## config.mk

```make
export PLATFORM = asap7
export DESIGN_NAME = tmds_encoder_pipe
export DESIGN_NICKNAME = d
export VERILOG_FILES = /design/src/rtl/tmds_encoder_pipe.sv
export SDC_FILE = /design/constraint.sdc
export NUM_CORES = 1
export LEC_CHECK = 0
export BUFFER_PORTS_ARGS = -buffer_cell BUFx2_ASAP7_75t_R
export CORE_UTILIZATION = 60
export CORNER = BC
export CTS_CLUSTER_SIZE = 10
export DETAILED_ROUTE_END_ITERATION = 10
export PLACE_DENSITY = 0.87
export RECOVER_POWER = 50
export SYNTH_ARGS = -nofsm -noshare
export SYNTH_HDL_FRONTEND = slang
export SYNTH_SLANG_ARGS = --single-unit
```

## constraint.sdc

```tcl
# times in ps, capacitances in fF
create_clock -name clk -period 648 [get_ports clk]
set_input_delay 64.8 -clock clk [delete_from_list [all_inputs] [get_ports clk]]
set_output_delay 64.8 -clock clk [all_outputs]
set_load 5 [all_outputs]
```

## src/rtl/tmds_encoder_pipe.sv

```systemverilog
// Per-channel TMDS encoder: 8b/10b video with running disparity, control tokens,
// TERC4 data-island symbols and guard bands, in a two-stage pipe gated by ce.
module tmds_encoder_pipe #(
    parameter logic [9:0] GUARD_WORD   = 10'b1011001100,
    parameter bit         ENABLE_TERC4 = 1'b1
) (
    input  logic              clk,
    input  logic              rst,
    input  logic              ce,
    input  logic [1:0]        mode,
    input  logic [7:0]        D,
    input  logic [1:0]        c,
    input  logic [3:0]        terc,
    output logic [9:0]        q_out,
    output logic signed [4:0] cnt_dbg
);

    typedef enum logic [1:0] {
        MODE_VIDEO = 2'd0,
        MODE_CTRL  = 2'd1,
        MODE_TERC4 = 2'd2,
        MODE_GUARD = 2'd3
    } mode_e;

    localparam logic [9:0] CTRL_00 = 10'b1101010100;

    function automatic logic [3:0] popcnt8(input logic [7:0] v);
        logic [3:0] s;
        s = '0;
        for (int i = 0; i < 8; i++) s = s + {3'b000, v[i]};
        return s;
    endfunction

    // XOR/XNOR chain chosen to minimise transitions; bit 8 flags XOR (1) vs XNOR (0).
    function automatic logic [8:0] minimise(input logic [7:0] d);
        logic [3:0] n1;
        logic       inv;
        logic [8:0] qm;
        n1    = popcnt8(d);
        inv   = (n1 > 4'd4) || ((n1 == 4'd4) && !d[0]);
        qm    = '0;
        qm[0] = d[0];
        for (int i = 1; i < 8; i++) qm[i] = qm[i-1] ^ d[i] ^ inv;
        qm[8] = ~inv;
        return qm;
    endfunction

    function automatic logic [9:0] ctrl_word(input logic [1:0] cc);
        logic [9:0] w;
        case (cc)
            2'b00:   w = 10'b1101010100;
            2'b01:   w = 10'b0010101011;
            2'b10:   w = 10'b0101010100;
            default: w = 10'b1010101011;
        endcase
        return w;
    endfunction

    function automatic logic [9:0] terc4_word(input logic [3:0] t);
        logic [9:0] w;
        case (t)
            4'h0:    w = 10'b1010011100;
            4'h1:    w = 10'b1001100011;
            4'h2:    w = 10'b1011100100;
            4'h3:    w = 10'b1011100010;
            4'h4:    w = 10'b0101110001;
            4'h5:    w = 10'b0100011110;
            4'h6:    w = 10'b0110001110;
            4'h7:    w = 10'b0100111100;
            4'h8:    w = 10'b1011001100;
            4'h9:    w = 10'b0100111001;
            4'hA:    w = 10'b0110011100;
            4'hB:    w = 10'b1011000111;
            4'hC:    w = 10'b1010001110;
            4'hD:    w = 10'b1001110001;
            4'hE:    w = 10'b0101100011;
            default: w = 10'b1011000011;
        endcase
        return w;
    endfunction

    // ---------------- stage 1: transition minimisation ----------------
    logic [8:0] s1_qm_q,   s1_qm_d;
    mode_e      s1_mode_q, s1_mode_d;
    logic [1:0] s1_c_q,    s1_c_d;
    logic [3:0] s1_terc_q, s1_terc_d;

    always_comb begin
        s1_qm_d   = s1_qm_q;
        s1_mode_d = s1_mode_q;
        s1_c_d    = s1_c_q;
        s1_terc_d = s1_terc_q;
        if (ce) begin
            s1_qm_d   = minimise(D);
            s1_mode_d = mode_e'(mode);
            s1_c_d    = c;
            s1_terc_d = terc;
        end
    end

    always_ff @(posedge clk) begin
        if (rst) begin
            s1_qm_q   <= '0;
            s1_mode_q <= MODE_CTRL;
            s1_c_q    <= 2'b00;
            s1_terc_q <= '0;
        end else begin
            s1_qm_q   <= s1_qm_d;
            s1_mode_q <= s1_mode_d;
            s1_c_q    <= s1_c_d;
            s1_terc_q <= s1_terc_d;
        end
    end

    // ---------------- stage 2: DC balance and symbol select ----------------
    logic [9:0] q_out_q, q_out_d;
    logic [4:0] cnt_q,   cnt_d;
    logic [3:0] n1q;
    logic [4:0] bal;     // n1q - n0q, modulo 32
    logic       qm8;
    logic       cnt_pos, cnt_neg;

    always_comb begin
        n1q     = popcnt8(s1_qm_q[7:0]);
        bal     = {n1q, 1'b0} - 5'd8;
        qm8     = s1_qm_q[8];
        cnt_neg = cnt_q[4];
        cnt_pos = !cnt_q[4] && (cnt_q != 5'd0);
        q_out_d = q_out_q;
        cnt_d   = cnt_q;
        if (ce) begin
            case (s1_mode_q)
                MODE_VIDEO: begin
                    if ((cnt_q == 5'd0) || (n1q == 4'd4)) begin
                        q_out_d = {~qm8, qm8, qm8 ? s1_qm_q[7:0] : ~s1_qm_q[7:0]};
                        cnt_d   = cnt_q + (qm8 ? bal : (5'd0 - bal));
                    end else if ((cnt_pos && (n1q > 4'd4)) || (cnt_neg && (n1q < 4'd4))) begin
                        q_out_d = {1'b1, qm8, ~s1_qm_q[7:0]};
                        cnt_d   = cnt_q + {3'b000, qm8, 1'b0} - bal;
                    end else begin
                        q_out_d = {1'b0, qm8, s1_qm_q[7:0]};
                        cnt_d   = cnt_q + bal - {3'b000, ~qm8, 1'b0};
                    end
                end
                MODE_CTRL: begin
                    q_out_d = ctrl_word(s1_c_q);
                    cnt_d   = '0;
                end
                MODE_TERC4: begin
                    // Without data-island support the slot degrades to a control token.
                    q_out_d = ENABLE_TERC4 ? terc4_word(s1_terc_q) : ctrl_word(s1_c_q);
                    cnt_d   = '0;
                end
                default: begin
                    q_out_d = GUARD_WORD;
                    cnt_d   = '0;
                end
            endcase
        end
    end

    always_ff @(posedge clk) begin
        if (rst) begin
            q_out_q <= CTRL_00;
            cnt_q   <= '0;
        end else begin
            q_out_q <= q_out_d;
            cnt_q   <= cnt_d;
        end
    end

    assign q_out   = q_out_q;
    assign cnt_dbg = cnt_q;

endmodule

```

==> results of run 1 <==
## layout make-up
class	instances	area [sq um]	share of cell area, %
Timing Repair Buffer	33	2.42	4.86
Clock buffer	7	0.554	1.11
Inverter	49	2.14	4.30
Clock inverter	1	0.0729	0.146
Tie cell	1	0.0437	0.0878
Sequential cell	41	12.0	24.0
Multi-Input combinational cell	266	30.8	61.8
Tap cell	64	1.87	3.74
## worst max-delay path: stages (launching register included)
cell and delay, ps:
DFFHQNx1 56, FAx1 75, FAx1 36, INVx1 14, FAx1 15, INVx1 13, FAx1 119, OR3x2 55
AO21x1 29, AND2x2 24, MAJx2 23, FAx1 33, NOR2x1 13, AO21x1 17, AO221x1 23, AOI21x1 9
## power groups by stage
stage | Combinational (mW) | Clock, mW | Sequential [mW]
after detailed placement | 0.223 | 0 | 0.118
after CTS | 0.224 | 0.0492 | 0.114
final | 0.224 | 0.0496 | 0.114
after global routing | 0.233 | 0.0522 | 0.114
after floorplan | 0.216 | 0 | 0.115
after global placement | 0.219 | 0 | 0.117
## metrics by stage
step                instance area (sq um)  std cells  power, mW  hold WS, ps
floorplan                            47.1        378      0.331         44.7
global placement                     49.2        454      0.337         45.7
detailed placement                   49.2        454      0.341         46.4
CTS                                  49.8        462      0.387         42.3
global route                         49.8        462      0.399         40.1
finish                               49.8        462      0.388         42.2
## cells in the mapped netlist, drive strengths merged
cell type   n
OA211      25
AND2        9
OR2        16
AO221       6
AO22        2
AO21       33
OA31        4
INV        49
MAJ         4
DFFHQN     41
AOI21       7
OR3        17
AOI211      2
NAND3       2
NOR3        3
AOI221      4
OA21       17
AO31        3
OA33        2
XNOR2      14
OR4         3
NAND2      34
AOI22       3
FA         10
AND3       11
BUF        21
NOR2        7
AO32        2
AO211       1
AND4        9
OAI21      11
XOR2        5
TIELO       1
## kinds of logic after synthesis
kind of cell,count (synthesis),share of synthesized area [%]
compound gates,122,31.3
xor+xnor,19,6.60
fa+ha+maj,14,5.45
buf+inv,70,9.11
flops,41,25.4
other cells,1,0.0929
simple gates,111,22.1
## layer usage
metal	vias up	wire, um	GRT usage [%]
M1	1327	-	-
M2	1830	304	19.3
M3	214	426	17.8
M4	24	70	2.07
M5	0	18	1.67
M6	0	0	0
M7	-	0	0
## how the worst max path moves through the flow
stage | from | endpoint | depth (start not counted)
global placement | s1_qm_q[1] | cnt_dbg[3] | 15
detailed placement | s1_qm_q[1] | cnt_dbg[3] | 15
floorplan | s1_qm_q[1] | cnt_dbg[3] | 16
CTS | s1_qm_q[1] | cnt_dbg[3] | 15
global route | s1_qm_q[1] | cnt_dbg[3] | 15
finish | s1_qm_q[1] | cnt_dbg[3] | 15
==> key figures, run 1 <==
Logic synthesis
  • Syn. warnings: 1
  • Mapped Area: roughly 47 sq um
  • Post-synthesis register bit count: 41
  • Register area share after synthesis: 25.4%
  • Syn nets: between 400 and 500
  • Yosys top cell by area: DFFHQNx1
  • Netlist cell types: 43
  • Syn_area_per_cell: 0.125 sq um
  • Ranking of synthesized cells by area: DFFHQNx1, NAND2x1, OA211x2
  • Post-Synthesis Cells: roughly 380
  • Top-area cell type share of the netlist area: between 20% and 30%

Setup path
  • R2R Setup Slk: approximately 82 ps
  • R2R Path Start: s1_qm_q[1]
  • Crit Path Max Fanout: 8
  • RR Endpoint: cnt_dbg[3]
  • Critical path class: flop to flop
  • Worst Reg-to-Reg Cells: 15
  • CP Capture Type: flop
  • Worst endpoint required time: 677 ps
  • Startpoint class of the critical path: flop
  • Crit path DAT: slightly below 600 ps

Power
  • Seq pwr share: about 29%
  • Switching Power: 0.157 mW
  • Clock share of power: about an eighth
  • Lkg Pwr: 31.5 nW
  • Switching share of power: between 40% and 50%
  • Comb power frac: roughly 58%
  • Pwr/cell area: about 8000 mW/mm^2
  • Worst VDD drop: ~2.2 mV
  • Internal power: approximately 0.23 mW

Routing
  • Post-route ant nets: 0
  • Routed WL per cell: 1.77 um
  • First-pass detailed-route iteration total: 4
  • Routed wire length: approximately 820 um
  • Initial drt markers: around 140
  • Vias/cell: around 7.3
  • Via Count: 3395
  • DRC viols: 0

Timing
  • Total Neg Setup Slack: 0 ps
  • Slew HR: 44.0%
  • Max Slew Vio Count: 0
  • Clk_skew: between 3 and 4 ps
  • Final Critical Period: around 570 ps
  • Final worst slack: between 80 and 90 ps
  • Worst slew pin tran: approximately 180 ps
  • Endpoints failing setup: 0
  • Max frequency: 1770 MHz
  • Final Cycle Share: roughly 87%
  • RSZ-0062 raised after global routing: no
  • Final-report hold violation count: 0

Finish
  • Area growth syn-to-layout: 5.89%
  • # diodes: 0
  • Most frequent cells in the layout: INVx1, DFFHQNx1, BUFx2
  • Final core utilization: 65.5%
  • Commonest non-fill, non-tap cell in the layout: INVx1
  • Fillers: 397
  • Share of post-route cells with drive strength above 1: approximately 35%
  • Nets: 426

Die
  • I/O pins: 34
  • Die Wd: around 11 um
  • Starting Density: about three fifths
  • Placeable Area: between 70 and 80 sq um
  • Die ar.: 118 sq um
  • Rows: 32
  • Die height: between 10 and 15 um

Run
  • MaxCap Viol Count: 0

Hold path
  • Hold-critical path endpoint: s1_c_q[0]
  • Hold Path Class: input port to flop
  • Worst hold path startpoint: c[0]
  • Hold path cells: 2

Clocking
  • Max clock buf depth: 2
  • Post-CTS setup buffer count: 0
  • H-tree Lvls: 2
  • Clock Pin Slew Worst Setup and Hold Paths: between 20 and 30 ps
  • Sink count of the clock tree: a little over 40
  • CTS buffer count: 5
  • Cts repair resizes: 0
  • Root buffer cell: BUFx2
  • Hold-fix buffers at CTS: 0
  • CTS tree: built
  • Clock Latency Late Sink: 40 ps

Global routing
  • Tot GR Track Use: approximately 8.5%
  • Number of global-route vias before repair: 3046
  • Grt ovf: 0
  • Largest net degree at the start of global routing: 31
  • First-pass GRT wire length: about 1400 um

Placement
  • Routability cong.: 0.575
  • Pre-CTS WS: about 90 ps
  • Port bufs: 32
  • HPWL after DPL: 631 um

Run status
  • Status: completed
Note: power is estimated with default switching activity, not from simulation.
==> inputs of run 2 (changes only) <==
--- a/config.mk
+++ b/config.mk
@@ -6,11 +6,11 @@
 export NUM_CORES = 1
 export LEC_CHECK = 0
 export BUFFER_PORTS_ARGS = -buffer_cell BUFx2_ASAP7_75t_R
-export CORE_UTILIZATION = 60
+export CORE_UTILIZATION = 47
 export CORNER = BC
 export CTS_CLUSTER_SIZE = 10
 export DETAILED_ROUTE_END_ITERATION = 10
-export PLACE_DENSITY = 0.87
+export PLACE_DENSITY = 0.72
 export RECOVER_POWER = 50
 export SYNTH_ARGS = -nofsm -noshare
 export SYNTH_HDL_FRONTEND = slang
==> run 2 against run 1 <==
Clock skew is 0.40 ps higher. Global-route usage is 1.4 points lower. Utilization is 14 points lower. Sequential share of layout area is 0.13 points lower. Clock-buffer cell count is 1 lower. Non-clock buffer count stayed put. Sequential power hardly changed. Fmax is 0.28% higher. Critical path depth stayed put. Die area is 22% higher. Combinational power hardly changed. Flip-flop and latch count stayed put.
==> key figures, run 2 (same netlist as run 1, synthesis figures left out) <==
Global routing
  • Tot GR Track Use: between 7 and 8%
  • GR M3 Demand/Resource: 14.0%
  • M4 Track Usage GR: ~2.0%
  • Number of global-route vias before repair: between 3000 and 4000
  • Gr busiest metal: M2
  • Largest net degree at the start of global routing: 31
  • First-pass GRT wire length: about 1400 um
  • M2 Usage GRT: 17.1%
  • Grt ovf: 0

Power
  • Seq pwr share: 29.1%
  • Internal power: ~0.24 mW
  • Worst VDD drop: between 2 and 3 mV
  • Pwr/cell area: ~7800 mW/mm^2
  • Switching share of power: roughly 40%
  • Clock share of power: between 10% and 20%
  • Lkg Pwr: roughly 32 nW
  • Comb power frac: between 50% and 60%
  • Switching Power: about 0.16 mW

Routing
  • DRC viols: 0
  • Via Count: 3280
  • First-pass detailed-route iteration total: 2
  • Post-route ant nets: 0
  • Routed WL per cell: 1.77 um
  • Vias/cell: 6.99
  • Initial drt markers: 92
  • Routed wire length: a little over 800 um

Hold path
  • Hold Path Class: input port to flop

Timing
  • Hold Slack: 42.4 ps
  • Slew HR: 43.4%
  • Final worst slack: 83.5 ps
  • Final Cycle Share: 87.1%
  • Max Slew Vio Count: 0
  • Total Neg Setup Slack: 0 ps
  • Final Critical Period: 564 ps
  • Max frequency: 1770 MHz
  • Clk_skew: roughly 3.6 ps
  • Endpoints failing setup: 0
  • Worst slew pin tran: 181 ps
  • Final-report hold violation count: 0
  • RSZ-0062 raised after global routing: no

Setup path
  • Crit path DAT: approximately 590 ps
  • R2R Setup Slk: about 84 ps
  • R2R Path Start: s1_qm_q[1]
  • Worst Reg-to-Reg Cells: 15
  • Crit path from: s1_qm_q[1]
  • CP Capture Type: flop
  • Worst endpoint required time: about 680 ps
  • Startpoint class of the critical path: flop
  • Crit Path Max Fanout: 8
  • RR Endpoint: cnt_dbg[3]
  • Critical path class: flop to flop
  • CP endpoint: cnt_dbg[3]

Die
  • Starting Density: 48.7%
  • Die ar.: around 140 sq um
  • Die Wd: roughly 12 um
  • Die height: around 12 um
  • I/O pins: 34
  • Placeable Area: 96.6 sq um
  • Rows: 36

Placement
  • HPWL after DPL: between 600 and 700 um
  • Port bufs: 32
  • Routability cong.: just over 0.5
  • Pre-CTS WS: about 87 ps

Clocking
  • Cts repair resizes: 0
  • Post-CTS setup buffer count: 0
  • Clock Pin Slew Worst Setup and Hold Paths: 28 ps
  • Sink count of the clock tree: just over 40
  • CTS tree: built
  • H-tree Lvls: 2
  • Hold-fix buffers at CTS: 0
  • Root buffer cell: BUFx2
  • Clock Latency Late Sink: 40 ps
  • CTS buffer count: 5
  • Max clock buf depth: 2

Finish
  • Nets: around 430
  • Share of post-route cells with drive strength above 1: between 30% and 40%
  • Commonest non-fill, non-tap cell in the layout: INVx1
  • Most frequent cells in the layout: INVx1, DFFHQNx1, BUFx2
  • # diodes: 0
  • Area growth syn-to-layout: 6.48%
  • Final core utilization: about 52%
  • Fillers: 520

Run
  • MaxCap Viol Count: 0

Run status
  • Status: completed
run 2: layout make-up:
cell class | instances | area (sq um) | area share (%)
tap | 72 | 2.10 | 4.19
tie | 1 | 0.0437 | 0.0873
inverter | 49 | 2.14 | 4.28
sequential | 41 | 12.0 | 23.9
timing repair buffer | 33 | 2.42 | 4.83
clock inverter | 1 | 0.0729 | 0.145
clock buffer | 6 | 0.598 | 1.19
multi-input combinational | 266 | 30.8 | 61.4
run 2: per-layer routing:
layer  vias up  wire length [um]
M7           -                 0
M6           0                 0
M5           0                17
M3         132               404
M1        1323                 -
M2        1806               343
M4          19                63
run 2: worst min path at each step:
stage	end	slack, ps	cells after the start	from
final	s1_mode_q[1]	42	2	mode[1]
after CTS	s1_mode_q[1]	42	2	mode[1]
after global routing	s1_mode_q[1]	40	2	mode[1]
after global placement	q_out[8]	46	2	q_out[8]
after floorplan	q_out[8]	45	2	q_out[8]
after detailed placement	q_out[8]	47	2	q_out[8]
run 2: power by group through the flow:
stage / clock network [mW] / registers, mW / logic [mW]
3_5_place_dp: 0 / 0.117 / 0.223
3_3_place_gp: 0 / 0.117 / 0.221
5_1_grt: 0.0566 / 0.114 / 0.234
2_1_floorplan: 0 / 0.115 / 0.216
4_1_cts: 0.0545 / 0.114 / 0.224
6_report: 0.0535 / 0.114 / 0.224
run 2: stage by stage:
| step | area, sq um | power (mW) | cells |
|---|---|---|---|
| 4_1_cts | 50.1 | 0.392 | 469 |
| 6_report | 50.1 | 0.391 | 469 |
| 5_1_grt | 50.1 | 0.405 | 469 |
| 3_3_place_gp | 49.5 | 0.338 | 462 |
| 2_1_floorplan | 47.1 | 0.331 | 378 |
| 3_5_place_dp | 49.5 | 0.341 | 462 |
run 2: worst max-delay path: stages (launching register included):
cell and delay, ps:
DFFHQNx1 55, FAx1 76, FAx1 38, INVx1 14
FAx1 15, INVx1 13, FAx1 119, OR3x2 55
AO21x1 28, AND2x2 23, MAJx2 22, FAx1 31
NOR2x1 13, AO21x1 17, AO221x1 24, AOI21x1 9
